The PDK used here is IHP SG13G2 with a modified .lib file: the timing, capacitance and power values were changed, while the .lef, .gds and wire RC files are unchanged. All results below are for the modified .lib, and differ from what the original PDK gives.

<file path="src/rtl/matrix_scanner_if.sv">
// matrix_scanner_if: frame buffer, key lines and scan outputs of the LED/key matrix scanner.
interface matrix_scanner_if #(
    parameter int NUM_COLUMNS = 4,
    parameter int ROW_WIDTH   = 8,
    parameter int KEY_WIDTH   = 4
);
    logic [NUM_COLUMNS*ROW_WIDTH-1:0] led_data;
    logic [KEY_WIDTH-1:0]             pin_k;
    logic [ROW_WIDTH-1:0]             leds;
    logic [NUM_COLUMNS-1:0]           column;
    logic [NUM_COLUMNS*KEY_WIDTH-1:0] key_state;
    logic                             key_changed;
    logic                             frame_start;

    modport master (
        output led_data, pin_k,
        input  leds, column, key_state, key_changed, frame_start
    );

    modport slave (
        input  led_data, pin_k,
        output leds, column, key_state, key_changed, frame_start
    );
endinterface

</file>
<file path="src/rtl/matrix_scanner.sv">
// matrix_scanner: time-multiplexed LED/key matrix scanner with per-key debounce.
// Define MATRIX_SCAN_BLANK_EN to insert a dark BLANK phase before every column.
module matrix_scanner #(
    parameter int NUM_COLUMNS    = 4,
    parameter int ROW_WIDTH      = 8,
    parameter int KEY_WIDTH      = 4,
    parameter int DWELL_CYCLES   = 1200,
    parameter int BLANK_CYCLES   = 16,
    parameter int DEBOUNCE_SCANS = 4
) (
    input logic              raw_clk,
    input logic              button_reset,
    matrix_scanner_if.slave  bus
);
`ifdef MATRIX_SCAN_BLANK_EN
    localparam bit BLANK_EN = 1'b1;
`else
    localparam bit BLANK_EN = 1'b0;
`endif
    localparam int NK = NUM_COLUMNS * KEY_WIDTH;
    localparam int CW = NUM_COLUMNS > 1 ? $clog2(NUM_COLUMNS) : 1;
    localparam int TW = $clog2((DWELL_CYCLES > BLANK_CYCLES ? DWELL_CYCLES : BLANK_CYCLES) + 1);
    localparam int DW = $clog2(DEBOUNCE_SCANS + 1);
    localparam logic [0:0] BLANK = 1'b0;
    localparam logic [0:0] DRIVE = 1'b1;
    localparam logic [CW-1:0] COL_LAST   = CW'(NUM_COLUMNS - 1);
    localparam logic [TW-1:0] DWELL_LAST = TW'(DWELL_CYCLES - 1);
    localparam logic [TW-1:0] BLANK_LAST = TW'(BLANK_CYCLES - 1);
    localparam logic [DW-1:0] DB_LAST    = DW'(DEBOUNCE_SCANS - 1);

    logic [KEY_WIDTH-1:0]   k_meta, k_sync;
    logic [0:0]             state;
    logic                   live;
    logic [CW-1:0]          col_idx, col_nxt;
    logic [TW-1:0]          cnt;
    logic [NK-1:0][DW-1:0]  db_cnt, db_nxt;
    logic [NK-1:0]          key_nxt;
    logic                   sample;

    assign col_nxt = col_idx == COL_LAST ? '0 : col_idx + 1'b1;
    assign sample  = live && state == DRIVE && cnt == DWELL_LAST;

    // Only the keys of the column being sampled advance; a disagreeing sample counts up, agreement clears.
    always_comb begin
        key_nxt = bus.key_state;
        db_nxt  = db_cnt;
        for (int i = 0; i < NK; i++) begin
            if (sample && i / KEY_WIDTH == int'(col_idx)) begin
                db_nxt[i]  = (k_sync[i % KEY_WIDTH] == bus.key_state[i] || db_cnt[i] == DB_LAST) ? '0 : db_cnt[i] + 1'b1;
                key_nxt[i] = (k_sync[i % KEY_WIDTH] != bus.key_state[i] && db_cnt[i] == DB_LAST) ? ~bus.key_state[i] : bus.key_state[i];
            end
        end
    end

    always_ff @(posedge raw_clk or negedge button_reset) begin
        if (!button_reset) begin
            k_meta          <= '0;
            k_sync          <= '0;
            state           <= BLANK_EN ? BLANK : DRIVE;
            live            <= 1'b0;
            col_idx         <= '0;
            cnt             <= '0;
            db_cnt          <= '0;
            bus.leds        <= '0;
            bus.column      <= '0;
            bus.key_state   <= '0;
            bus.key_changed <= 1'b0;
            bus.frame_start <= 1'b0;
        end else begin
            k_meta          <= bus.pin_k;
            k_sync          <= k_meta;
            live            <= 1'b1;
            db_cnt          <= db_nxt;
            bus.key_state   <= key_nxt;
            bus.key_changed <= key_nxt != bus.key_state;
            bus.frame_start <= 1'b0;
            // Without blanking the first cycle out of reset is spent latching column 0.
            if (state == DRIVE && !live) begin
                bus.column      <= NUM_COLUMNS'(1) << col_idx;
                bus.leds        <= bus.led_data[col_idx*ROW_WIDTH +: ROW_WIDTH];
                bus.frame_start <= col_idx == '0;
            end else if (state == DRIVE) begin
                if (cnt != DWELL_LAST) begin
                    cnt <= cnt + 1'b1;
                end else begin
                    cnt             <= '0;
                    col_idx         <= col_nxt;
                    state           <= BLANK_EN ? BLANK : DRIVE;
                    bus.column      <= BLANK_EN ? '0 : NUM_COLUMNS'(1) << col_nxt;
                    bus.leds        <= BLANK_EN ? '0 : bus.led_data[col_nxt*ROW_WIDTH +: ROW_WIDTH];
                    bus.frame_start <= !BLANK_EN && col_nxt == '0;
                end
            end else if (cnt != BLANK_LAST) begin
                cnt <= cnt + 1'b1;
            end else begin
                cnt             <= '0;
                state           <= DRIVE;
                bus.column      <= NUM_COLUMNS'(1) << col_idx;
                bus.leds        <= bus.led_data[col_idx*ROW_WIDTH +: ROW_WIDTH];
                bus.frame_start <= col_idx == '0;
            end
        end
    end
endmodule

</file>
<file path="src/flat_wrapper.sv">
// flat-port wrapper written by rule: the top's interface ports become plain ports
module matrix_scanner_flat 
#(
    parameter int NUM_COLUMNS    = 4,
    parameter int ROW_WIDTH      = 8,
    parameter int KEY_WIDTH      = 4,
    parameter int DWELL_CYCLES   = 1200,
    parameter int BLANK_CYCLES   = 16,
    parameter int DEBOUNCE_SCANS = 4
)
  (raw_clk, button_reset, bus_led_data, bus_pin_k, bus_leds, bus_column, bus_key_state, bus_key_changed, bus_frame_start);
  matrix_scanner_if #(.NUM_COLUMNS(NUM_COLUMNS), .ROW_WIDTH(ROW_WIDTH), .KEY_WIDTH(KEY_WIDTH)) bus_i ();
  input logic raw_clk;
  input logic button_reset;
  input wire logic [$bits(bus_i.led_data)-1:0] bus_led_data;
  input wire logic [$bits(bus_i.pin_k)-1:0] bus_pin_k;
  output wire logic [$bits(bus_i.leds)-1:0] bus_leds;
  output wire logic [$bits(bus_i.column)-1:0] bus_column;
  output wire logic [$bits(bus_i.key_state)-1:0] bus_key_state;
  output wire logic [$bits(bus_i.key_changed)-1:0] bus_key_changed;
  output wire logic [$bits(bus_i.frame_start)-1:0] bus_frame_start;
  assign bus_i.led_data = bus_led_data;
  assign bus_i.pin_k = bus_pin_k;
  assign bus_leds = bus_i.leds;
  assign bus_column = bus_i.column;
  assign bus_key_state = bus_i.key_state;
  assign bus_key_changed = bus_i.key_changed;
  assign bus_frame_start = bus_i.frame_start;
  matrix_scanner #(.NUM_COLUMNS(NUM_COLUMNS), .ROW_WIDTH(ROW_WIDTH), .KEY_WIDTH(KEY_WIDTH), .DWELL_CYCLES(DWELL_CYCLES), .BLANK_CYCLES(BLANK_CYCLES), .DEBOUNCE_SCANS(DEBOUNCE_SCANS)) u_core (.raw_clk(raw_clk), .button_reset(button_reset), .bus(bus_i));
endmodule
</file>
<file path="config.mk">
export PLATFORM = ihp-sg13g2
export DESIGN_NAME = matrix_scanner_flat
export DESIGN_NICKNAME = d
export VERILOG_FILES = /design/src/rtl/matrix_scanner_if.sv /design/src/rtl/matrix_scanner.sv /design/src/flat_wrapper.sv
export SDC_FILE = /design/constraint.sdc
export NUM_CORES = 1
export LEC_CHECK = 0
export ABC_AREA = 1
export BUFFER_PORTS_ARGS = -buffer_cell sg13g2_buf_2
export CORE_AREA = 24 24 177 135
export CTS_BUF_LIST = sg13g2_buf_4 sg13g2_buf_8
export DETAILED_ROUTE_END_ITERATION = 6
export DIE_AREA = 0 0 201 159
export LIB_FILES = /design/modified/sg13g2_stdcell_typ_1p20V_25C.lib
export PLACE_DENSITY_LB_ADDON = 0.15
export SYNTH_ARGS = -nofsm -noshare
export SYNTH_HDL_FRONTEND = slang
export SYNTH_SLANG_ARGS = --single-unit
</file>
<file path="constraint.sdc">
create_clock -name raw_clk -period 0.9 [get_ports raw_clk]
set_input_delay 0.09 -clock raw_clk [delete_from_list [all_inputs] [get_ports raw_clk]]
set_output_delay 0.09 -clock raw_clk [all_outputs]
set_load 0.05 [all_outputs]
</file>
<file path="ihp-sg13g2_excerpts/config.mk">
# From ihp-sg13g2/config.mk (excerpt)
# The design's config.mk overrides what is set with ?=.
export DONT_USE_CELLS += \
sg13g2_lgcp_1 \
sg13g2_sighold \
sg13g2_slgcp_1 \
sg13g2_dfrbp_2
export CORE_MARGIN ?= 17.5
export PLACE_DENSITY ?= 0.65
export MIN_ROUTING_LAYER    ?= Metal2
export MAX_ROUTING_LAYER    ?= Metal5
</file>
<file path="ihp-sg13g2_excerpts/tech.lef">
# From ihp-sg13g2/lef/sg13g2_tech.lef (excerpt)
LAYER Metal2
  TYPE ROUTING ;
  DIRECTION VERTICAL ;
  PITCH 0.48 ;
  WIDTH 0.20 ;
END Metal2
LAYER Metal3
  TYPE ROUTING ;
  DIRECTION HORIZONTAL ;
  PITCH 0.42 ;
  WIDTH 0.20 ;
END Metal3
LAYER Metal4
  TYPE ROUTING ;
  DIRECTION VERTICAL ;
  PITCH 0.48 ;
  WIDTH 0.20 ;
END Metal4
LAYER Metal5
  TYPE ROUTING ;
  DIRECTION HORIZONTAL ;
  PITCH 0.42 ;
  WIDTH 0.20 ;
END Metal5
# From ihp-sg13g2/lef/sg13g2_stdcell.lef (excerpt)
SITE CoreSite
  CLASS CORE ;
  SIZE 0.48 BY 3.78 ;
END CoreSite
</file>
<file path="ihp-sg13g2_excerpts/setRC.tcl">
# From ihp-sg13g2/setRC.tcl (excerpt)
# kohm/um and pF/um, for estimates until the routed wires are extracted.
set_layer_rc -layer Metal2 -resistance 2.53519E-03 -capacitance 1.69121E-04
set_layer_rc -layer Metal3 -resistance 1.54329E-03 -capacitance 1.82832E-04
set_layer_rc -layer Metal4 -resistance 6.31424E-04 -capacitance 1.66454E-04
set_layer_rc -layer Metal5 -resistance 6.84051E-04 -capacitance 8.57431E-05
set_wire_rc -signal -resistance 2.07259E-03 -capacitance 1.73072E-04
set_wire_rc -clock -resistance 2.48603E-03 -capacitance 1.44812E-04
</file>
<file path="ihp-sg13g2_excerpts/modified/cells.lib">
/* modified .lib: these are not the original PDK's values */
/* An excerpt, not the whole library; the values are the modified ones that the flow read. It holds,
   for a selection of cell families, the type with the most total area after synthesis. It also
   covers part of the worst setup path after synthesis. Some of that path's arcs have their delay
   table, with only the index points near the path's slews and loads. The other tables are samples,
   cut to their first index points. Everything else is left out. */
/* /design/modified/sg13g2_stdcell_typ_1p20V_25C.lib (modified) */
library (sg13g2_stdcell_typ_1p20V_25C) {
  delay_model : table_lookup;
  capacitive_load_unit (1,pf);
  leakage_power_unit : "1pW";
  time_unit : "1ns";
  voltage_unit : "1V";
  nom_voltage : 1.2;
  power_lut_template (POWER_7x7ds1) {
    variable_1 : input_transition_time;
    variable_2 : total_output_net_capacitance;
  }
  lu_table_template (TIMING_DELAY_7x7ds1) {
    variable_1 : input_net_transition;
    variable_2 : total_output_net_capacitance;
  }
  power_lut_template (passive_POWER_7x1ds1) {
    variable_1 : input_transition_time;
  }
  cell (sg13g2_a21oi_1) {
    area : 9.072;
    cell_leakage_power : 75.5548;
    pin (Y) {
      direction : "output";
      function : "!((A1*A2)+B1)";
      timing () {
        related_pin : "A1";
        timing_sense : negative_unate;
        timing_type : combinational;
        cell_rise (TIMING_DELAY_7x7ds1) {
          index_1 ("0.0186, 0.0966, 0.174");
          index_2 ("0.001, 0.0234, 0.039");
          values ( \
            "0.0431574, 0.164407, 0.247237", \
            "0.066836, 0.194269, 0.277489", \
            "0.0797977, 0.219376, 0.303655" \
          );
        }
      }
      internal_power () {
        related_pin : "B1";
        rise_power (POWER_7x7ds1) {
          index_1 ("0.0186, 0.0966, 0.174");
          index_2 ("0.001, 0.0234, 0.039");
          values ( \
            "0.00246935, 0.00296204, 0.00291659", \
            "0.0024039, 0.00268801, 0.0027409", \
            "0.00257347, 0.00260372, 0.00266924" \
          );
        }
      }
    }
    pin (A1) {
      direction : "input";
      capacitance : 0.00403865;
      rise_capacitance : 0.00400113;
      fall_capacitance : 0.00407617;
    }
    pin (A2) {
      direction : "input";
      capacitance : 0.00408632;
      rise_capacitance : 0.0041484;
      fall_capacitance : 0.00402423;
    }
    pin (B1) {
      direction : "input";
      capacitance : 0.00385691;
      rise_capacitance : 0.00395139;
      fall_capacitance : 0.00376244;
    }
  }
  cell (sg13g2_and2_1) {
    area : 9.072;
    cell_leakage_power : 97.7031;
    pin (X) {
      direction : "output";
      function : "(A*B)";
      timing () {
        related_pin : "A";
        timing_sense : positive_unate;
        timing_type : combinational;
        cell_rise (TIMING_DELAY_7x7ds1) {
          index_1 ("0.0186, 0.0966");
          index_2 ("0.001, 0.0234, 0.039");
          values ( \
            "0.0464082, 0.0945574, 0.125149", \
            "0.068941, 0.117772, 0.14831" \
          );
        }
      }
    }
    pin (A) {
      direction : "input";
      capacitance : 0.00292394;
      rise_capacitance : 0.00292603;
      fall_capacitance : 0.00292185;
    }
    pin (B) {
      direction : "input";
      capacitance : 0.00291654;
      rise_capacitance : 0.00297792;
      fall_capacitance : 0.00285515;
    }
  }
  cell (sg13g2_buf_8) {
    area : 23.5872;
    cell_leakage_power : 408.687;
    pin (X) {
      direction : "output";
      function : "A";
      timing () {
        related_pin : "A";
        timing_sense : positive_unate;
        timing_type : combinational;
        cell_rise (TIMING_DELAY_7x7ds1) {
          index_1 ("0.0186, 0.0966");
          index_2 ("0.001, 0.1872, 0.312");
          values ( \
            "0.0463724, 0.10683, 0.14324", \
            "0.0777532, 0.139187, 0.175473" \
          );
        }
      }
    }
    pin (A) {
      direction : "input";
      capacitance : 0.0105359;
      rise_capacitance : 0.0107119;
      fall_capacitance : 0.0103599;
    }
  }
  cell (sg13g2_dfrbpq_1) {
    area : 48.9888;
    cell_leakage_power : 408.413;
    pin (Q) {
      direction : "output";
      function : "IQ";
      timing () {
        related_pin : "CLK";
        timing_sense : non_unate;
        timing_type : rising_edge;
        cell_rise (TIMING_DELAY_7x7ds1) {
          index_1 ("0.0186, 0.0966");
          index_2 ("0.001, 0.0234, 0.039");
          values ( \
            "0.10004, 0.141796, 0.169518", \
            "0.124085, 0.166209, 0.194006" \
          );
        }
      }
    }
    pin (CLK) {
      direction : "input";
      capacitance : 0.00387755;
      rise_capacitance : 0.00415709;
      fall_capacitance : 0.00355142;
      internal_power () {
        rise_power (passive_POWER_7x1ds1) {
          index_1 ("0.0186, 0.0966");
          values ( \
            "0.00872697, 0.0084218" \
          );
        }
      }
    }
    pin (D) {
      direction : "input";
      capacitance : 0.00198747;
      rise_capacitance : 0.00197334;
      fall_capacitance : 0.00200161;
    }
    pin (RESET_B) {
      direction : "input";
      capacitance : 0.00712132;
      rise_capacitance : 0.00713523;
      fall_capacitance : 0.00710973;
    }
    ff (IQ,IQN) {
      clear : "RESET_B'";
      clocked_on : "CLK";
      next_state : "D";
    }
  }
  cell (sg13g2_inv_1) {
    area : 5.4432;
    cell_leakage_power : 38.432;
    pin (Y) {
      direction : "output";
      function : "!(A)";
    }
    pin (A) {
      direction : "input";
      capacitance : 0.00335492;
      rise_capacitance : 0.00341546;
      fall_capacitance : 0.00329438;
    }
  }
  cell (sg13g2_inv_2) {
    area : 7.2576;
    pin (Y) {
      direction : "output";
      function : "!(A)";
      timing () {
        related_pin : "A";
        timing_sense : negative_unate;
        timing_type : combinational;
        cell_rise (TIMING_DELAY_7x7ds1) {
          index_1 ("0.0186, 0.0966, 0.174");
          index_2 ("0.001, 0.0468, 0.078");
          values ( \
            "0.0151995, 0.0716568, 0.108417", \
            "0.028614, 0.107709, 0.145942", \
            "0.0351275, 0.136089, 0.178911" \
          );
        }
      }
    }
    pin (A) {
      direction : "input";
      capacitance : 0.00663961;
      rise_capacitance : 0.00675839;
      fall_capacitance : 0.00652082;
    }
  }
  cell (sg13g2_nand2_1) {
    area : 7.2576;
    cell_leakage_power : 38.9979;
    pin (Y) {
      direction : "output";
      function : "!(A*B)";
      internal_power () {
        related_pin : "B";
        rise_power (POWER_7x7ds1) {
          index_1 ("0.0186, 0.0966, 0.174");
          index_2 ("0.001, 0.0234, 0.039");
          values ( \
            "0.00141943, 0.00152679, 0.00150883", \
            "0.00130842, 0.00142773, 0.00143152", \
            "0.00139308, 0.00138286, 0.00140986" \
          );
        }
      }
    }
    pin (A) {
      direction : "input";
      capacitance : 0.00308795;
      rise_capacitance : 0.00313257;
      fall_capacitance : 0.00304332;
    }
    pin (B) {
      direction : "input";
      capacitance : 0.00318659;
      rise_capacitance : 0.00331275;
      fall_capacitance : 0.00306041;
    }
  }
  cell (sg13g2_nand3_1) {
    area : 9.072;
    pin (Y) {
      direction : "output";
      function : "!(A*B*C)";
      timing () {
        related_pin : "A";
        timing_sense : negative_unate;
        timing_type : combinational;
        cell_fall (TIMING_DELAY_7x7ds1) {
          index_1 ("0.0186, 0.0966");
          index_2 ("0.001, 0.0234");
          values ( \
            "0.0259185, 0.106343", \
            "0.0409582, 0.128078" \
          );
        }
      }
    }
    pin (A) {
      direction : "input";
      capacitance : 0.00308135;
      rise_capacitance : 0.00311984;
      fall_capacitance : 0.00304287;
    }
    pin (B) {
      direction : "input";
      capacitance : 0.00322015;
      rise_capacitance : 0.00333295;
      fall_capacitance : 0.00310735;
    }
    pin (C) {
      direction : "input";
      capacitance : 0.00318771;
      rise_capacitance : 0.00331727;
      fall_capacitance : 0.00305816;
    }
  }
  cell (sg13g2_nor2_1) {
    area : 7.2576;
    cell_leakage_power : 80.4358;
    pin (Y) {
      direction : "output";
      function : "!(A+B)";
    }
    pin (A) {
      direction : "input";
      capacitance : 0.00294946;
      rise_capacitance : 0.00292181;
      fall_capacitance : 0.0029771;
    }
    pin (B) {
      direction : "input";
      capacitance : 0.00283149;
      rise_capacitance : 0.00290299;
      fall_capacitance : 0.00275998;
    }
  }
  cell (sg13g2_nor2_2) {
    area : 10.8864;
    pin (Y) {
      direction : "output";
      function : "!(A+B)";
      timing () {
        related_pin : "A";
        timing_sense : negative_unate;
        timing_type : combinational;
        cell_rise (TIMING_DELAY_7x7ds1) {
          index_1 ("0.0186, 0.0966");
          index_2 ("0.001, 0.0234");
          values ( \
            "0.0319096, 0.0860244", \
            "0.0508098, 0.110887" \
          );
        }
      }
    }
    pin (A) {
      direction : "input";
      capacitance : 0.00562922;
      rise_capacitance : 0.00558487;
      fall_capacitance : 0.00567357;
    }
    pin (B) {
      direction : "input";
      capacitance : 0.00543619;
      rise_capacitance : 0.00557859;
      fall_capacitance : 0.00529378;
    }
  }
  cell (sg13g2_o21ai_1) {
    area : 9.072;
    cell_leakage_power : 116.509;
    pin (Y) {
      direction : "output";
      function : "!((A1+A2)*B1)";
      timing () {
        related_pin : "A1";
        timing_sense : negative_unate;
        timing_type : combinational;
        cell_fall (TIMING_DELAY_7x7ds1) {
          index_1 ("0.0186, 0.0966");
          index_2 ("0.001, 0.0234");
          values ( \
            "0.0403181, 0.123004", \
            "0.0636946, 0.153603" \
          );
        }
      }
    }
    pin (A1) {
      direction : "input";
      capacitance : 0.00364127;
      rise_capacitance : 0.00374131;
      fall_capacitance : 0.00354123;
    }
    pin (A2) {
      direction : "input";
      capacitance : 0.00360785;
      rise_capacitance : 0.00380974;
      fall_capacitance : 0.00340595;
    }
    pin (B1) {
      direction : "input";
      capacitance : 0.0034664;
      rise_capacitance : 0.00356359;
      fall_capacitance : 0.00336921;
    }
  }
  cell (sg13g2_or2_1) {
    area : 9.072;
    cell_leakage_power : 79.2775;
    pin (X) {
      direction : "output";
      function : "(A+B)";
      timing () {
        related_pin : "A";
        timing_sense : positive_unate;
        timing_type : combinational;
        cell_rise (TIMING_DELAY_7x7ds1) {
          index_1 ("0.0186, 0.0966");
          index_2 ("0.001, 0.0234, 0.039");
          values ( \
            "0.0298744, 0.0648407, 0.0878602", \
            "0.0495711, 0.0848148, 0.107862" \
          );
        }
      }
    }
    pin (A) {
      direction : "input";
      capacitance : 0.00293781;
      rise_capacitance : 0.00292657;
      fall_capacitance : 0.00294905;
    }
    pin (B) {
      direction : "input";
      capacitance : 0.00273357;
      rise_capacitance : 0.00279526;
      fall_capacitance : 0.00267187;
    }
  }
  cell (sg13g2_tiehi) {
    area : 7.2576;
    cell_leakage_power : 43.5496;
    pin (L_HI) {
      direction : "output";
      function : "1";
    }
  }
  cell (sg13g2_xor2_1) {
    area : 14.5152;
    cell_leakage_power : 116.435;
    pin (X) {
      direction : "output";
      function : "(A^B)";
      timing () {
        related_pin : "A";
        timing_sense : non_unate;
        timing_type : combinational;
        cell_rise (TIMING_DELAY_7x7ds1) {
          index_1 ("0.0186, 0.0966, 0.174");
          index_2 ("0.001, 0.0234");
          values ( \
            "0.0364102, 0.118214", \
            "0.0541506, 0.138736", \
            "0.065007, 0.156011" \
          );
        }
      }
    }
    pin (A) {
      direction : "input";
      capacitance : 0.00718159;
      rise_capacitance : 0.00726706;
      fall_capacitance : 0.0070961;
    }
    pin (B) {
      direction : "input";
      capacitance : 0.00641951;
      rise_capacitance : 0.00652096;
      fall_capacitance : 0.00631806;
    }
  }
}
</file>
The following results are with the modified .lib, not the original.
* The excerpt's cells in the synthesized netlist
** Cells by type
- dfrbpq_1 :: count 101, total area 4947.9 sq um
- nand2_1 :: count 149, total area 1081.4 sq um
- a21oi_1 :: count 44, total area 399.2 sq um
- inv_1 :: count 67, total area 364.7 sq um
- xor2_1 :: count 17, total area 246.8 sq um
- nor2_1 :: count 32, total area 232.2 sq um
- o21ai_1 :: count 24, total area 217.7 sq um
- nand3_1 :: count 11, total area 99.8 sq um
- or2_1 :: count 9, total area 81.6 sq um
- nor2_2 :: count 7, total area 76.2 sq um
- and2_1 :: count 6, total area 54.4 sq um
- buf_8 :: count 2, total area 47.2 sq um
- inv_2 :: count 4, total area 29.0 sq um
- tiehi :: count 1, total area 7.3 sq um
- types not in the excerpt (17) :: count 90, total area 999.7 sq um
- total :: count 564, total area 8885.1 sq um

* Slew, load and delay along the worst setup path after synthesis
OpenSTA, ideal clock, no wires.
** Start of the path
- Path kind :: reg2reg
- Clock arrival at the launching flip-flop :: 0.0000 ns
** Arc by arc
- dfrbpq_1 :: arc CLK to Q, edge in and out rise to rise, input transition 0.0000 ns, fanout 4, output load 0.0203 pF, arc delay 0.1301 ns, arrival at the output 0.1301 ns
- nand2_2 :: arc B to Y, edge in and out rise to fall, input transition 0.0583 ns, fanout 1, output load 0.0065 pF, arc delay 0.0345 ns, arrival at the output 0.1646 ns
- inv_2 :: arc A to Y, edge in and out fall to rise, input transition 0.0221 ns, fanout 2, output load 0.0062 pF, arc delay 0.0224 ns, arrival at the output 0.1870 ns
- nand3_1 :: arc A to Y, edge in and out rise to fall, input transition 0.0178 ns, fanout 2, output load 0.0092 pF, arc delay 0.0552 ns, arrival at the output 0.2423 ns
- nor2_2 :: arc A to Y, edge in and out fall to rise, input transition 0.0589 ns, fanout 1, output load 0.0107 pF, arc delay 0.0665 ns, arrival at the output 0.3088 ns
- buf_8 :: arc A to X, edge in and out rise to rise, input transition 0.0529 ns, fanout 9, output load 0.0407 pF, arc delay 0.0731 ns, arrival at the output 0.3819 ns
- o21ai_1 :: arc A1 to Y, edge in and out rise to fall, input transition 0.0290 ns, fanout 1, output load 0.0044 pF, arc delay 0.0560 ns, arrival at the output 0.4379 ns
- buf_4 :: arc A to X, edge in and out fall to fall, input transition 0.0446 ns, fanout 8, output load 0.0296 pF, arc delay 0.0787 ns, arrival at the output 0.5166 ns
- buf_4 :: arc A to X, edge in and out fall to fall, input transition 0.0315 ns, fanout 10, output load 0.0308 pF, arc delay 0.0741 ns, arrival at the output 0.5907 ns
- o21ai_1 :: arc A2 to Y, edge in and out fall to rise, input transition 0.0319 ns, fanout 1, output load 0.0020 pF, arc delay 0.0612 ns, arrival at the output 0.6520 ns
** End of the path
- Arrival :: 0.6520 ns
- Data required time :: 0.8195 ns
- Setup slack :: 0.1676 ns

The following results are with the modified .lib, not the original.
==> run_results.csv <==
group,metric,value,unit
timing,finalHoldViolCount,0,
synthesis,ys_ff_latch,101,
place,numPortBuffers,67,
outcome,violations,"max-fanout violations",
global_route,grt_busiest_layer,"Metal2",
route,dr_total_vias,3963,
clock_network,ctsLongestPathBuffers,2,
floorplan,boundaryPins,68,
synthesis,synth_area,8890,um^2
route,drt_iter0_drc,149,
synthesis,synth_most_common_cell,"nand2_1",
outcome,status,"complete, but fails checks",
finish,drive_gt1_share,23.6,%
place,place_congestion,0.573,
clock_network,cts_tree,"done",
route,ant_nets,0,
synthesis,ys_seq_area_share,55.7,%
floorplan,rows,28,
timing,skew,0.00315,ns
floorplan,taps,0,
run,drv_cap,0,
global_route,overflow,0,
global_route,grtUsagemetal2,16.4,%
worst_setup_path,critPathArrivalTime,0.98,ns
timing,final.setup.worst_slack,0.0533,ns
finish,n_fill_cell,795,
global_route,use_metal3,11.8,%
finish,seq_area,4960,um^2
timing,drv_fanout,1,
finish,area_growth,19.1,%
synthesis,synth_common_cells,"149 x nand2_1, 101 x dfrbpq_1, 67 x inv_1",
synthesis,synth-main-ff-cell,"dfrbpq_1",
floorplan,die_x,201,um
timing,post-route-period-util,94.1,%
synthesis,ys_warn_count,1,
min_path,hp-class,"in -> async",
worst_setup_path,crit_fanout,3,
clock_network,htree_levels,4,
synthesis,syn_inst,564,
finish,antenna_cells,0,
power,cellPowerDensity,844,nW/um^2
global_route,grt_pass1_wl,25900,um
route,first_pass_iters,4,
synthesis,yosysUniqueCellTypes,31,
finish,stdcell_count,704,
route,via_per_inst,5.63,
global_route,grt_util_all_layers,6.97,%
floorplan,initial_utilization,55.0,%
timing,drv_slew,0,
timing,max-slew-margin-rel,90.8,%
synthesis,postSynthAreaPerCell,15.8,um^2
power,irDropWorstVdd,27.3,mV
timing,finalCriticalPeriod,0.847,ns
route,wl_per_cell,23.3,um
synthesis,syn_nets,602,
floorplan,dieArea,32000,um^2
global_route,antenna_found_initial,0,
clock_network,clkLatencyLatePin,0.20,ns
synthesis,synth_top_area_cell,"dfrbpq_1",
clock_network,numCtsBuffers,17,
clock_network,cts_sinks,101,
place,pre_cts_slack,0.0197,ns
place,dp.cells,662,
floorplan,core_area,16200,um^2
worst_setup_path,endpoint_kind,"register",
finish,final_core_util,65.5,%
timing,setup_violations,0,
synthesis,synth_area_leaders,"dfrbpq_1 56%, nand2_1 12%, a21oi_1 4.5%, inv_1 4.1%, xor2_1 2.8%",
global_route,gr-usage-metal4,0,%
clock_network,root_buffer,"buf_8",
worst_setup_path,start_kind,"register",
timing,max_slew.worst_pin.slew,0.230,ns
finish,nets,733,
global_route,grt_pass1_vias,4165,
global_route,grt_start_max_net_pins,17,
timing,clock.fmax,1.18,GHz
floorplan,die_h,159,um
route,drc,0,
timing,rsz0062_at_grt,"true",
synthesis,synthDominantCellAreaShare,55.7,%
worst_setup_path,critical_path_class,"reg -> reg",
clock_network,clk_pin_slew,0.03,ns
power,p_leak,0.303,uW
place,dp_hpwl,12500,um
worst_setup_path,worstPathRequired,1.03,ns
route,drt-total-wl,16400,um
finish,multi_input_area,3370,um^2
==> state kept, by name, indices dropped and copies added, names as in the netlist <==
name                    cells
u_core.state                1
u_core.k_meta               4
u_core.db_cnt              48
u_core.bus.key_changed      1
u_core.bus.column           4
u_core.k_sync               4
u_core.bus.leds             8
u_core.col_idx              2
u_core.bus.key_state       16
u_core.bus.frame_start      1
u_core.cnt                 11
u_core.live                 1
==> metrics by stage <==
stage / total power, uW / TNS [ns] / area (um^2) / hold WS, ns
after floorplan: 5540 / 0 / 8890 / 0.111
after global placement: 5820 / 0 / 9800 / 0.118
after detailed placement: 5830 / 0 / 9800 / 0.119
after CTS: 8970 / 0 / 10400 / 0.0670
after global routing: 9260 / -0.193 / 10600 / 0.0659
final: 8930 / 0 / 10600 / 0.0793
==> metal layers <==
metal,routed length (um),vias up
Metal3,7530,71
Metal5,0,-
Metal4,274,0
Metal2,8590,1772
Metal1,-,2120
==> cell families (layout without fill, tap and decap cells) <==
family	count (synthesis)	in the layout	share of synthesized area, %
flops	101	101	55.7
compound gates	77	77	8.23
simple gates	272	272	25.2
buf+inv	88	228	6.70
other cells	1	1	0.0817
xor+xnor	25	25	4.08
==> cell usage in the layout, fill, tap and decap left out, types with 8 or more instances in the layout <==
| master | Yosys | routed |
|---|---|---|
| nand2_1 | 149 | 149 |
| buf_1 | 4 | 26 |
| xor2_1 | 17 | 17 |
| a21oi_1 | 44 | 41 |
| nand2b_1 | 11 | 11 |
| nor2b_1 | 15 | 14 |
| nand3_1 | 11 | 11 |
| inv_1 | 67 | 66 |
| nand4_1 | 15 | 15 |
| buf_4 | 2 | 17 |
| buf_2 | 5 | 83 |
| xnor2_1 | 8 | 8 |
| o21ai_1 | 24 | 24 |
| nor2_2 | 7 | 10 |
| buf_8 | 2 | 23 |
| or2_1 | 9 | 9 |
| dfrbpq_1 | 101 | 97 |
| nor2_1 | 32 | 29 |
==> area by class of cell <==
cell class	count	share of cell area (%)
Clock buffer	28	5.30
Inverter	75	4.29
Multi-Input combinational cell	374	31.8
Sequential cell	101	46.8
Tie cell	1	0.0686
Timing Repair Buffer	125	11.7
==> critical path: stages (launching register included) <==
cell and delay [ns]:
dfrbpq_1 0.12, buf_1 0.09, nand3_1 0.08, nand2b_1 0.08
nor2b_1 0.10, nand2_1 0.08, nor2_1 0.11, nand3_1 0.07
xnor2_1 0.06
==> what timing repair did <==
item                                    4_1_cts  5_1_grt
gates resized for setup                       0       21
setup buffers                                 0       10
hold buffers                                  4        0
hold endpoints to repair                      4        0
endpoints found under the setup margin        0       54
==> path summary, 6_finish.rpt <==
kind	from	endpoint	slack (ns)	depth (start not counted)
max	u_core.cnt[0]$_DFFE_PN0N_	u_core.cnt[8]$_DFFE_PN0N_	0.05	8
min	button_reset	u_core.bus.leds[3]$_DFFE_PN0P_	0.08	1
max reg2reg	u_core.cnt[0]$_DFFE_PN0N_	u_core.cnt[8]$_DFFE_PN0N_	0.05	8
min reg2reg	u_core.k_meta[3]$_DFF_PN0_	u_core.k_sync[3]$_DFF_PN0_	0.12	0
max in group asynchronous	button_reset	u_core.cnt[0]$_DFFE_PN0N_	0.53	3
min in group raw_clk	bus_led_data[19]	u_core.bus.leds[3]$_DFFE_PN0P_	0.08	6
==> power breakdown <==
group	internal [uW]	switching [uW]
Sequential	5010	127
Combinational	259	425
Clock	1710	1390
Total	6980	1950
Power figures use the tool's default switching activity.
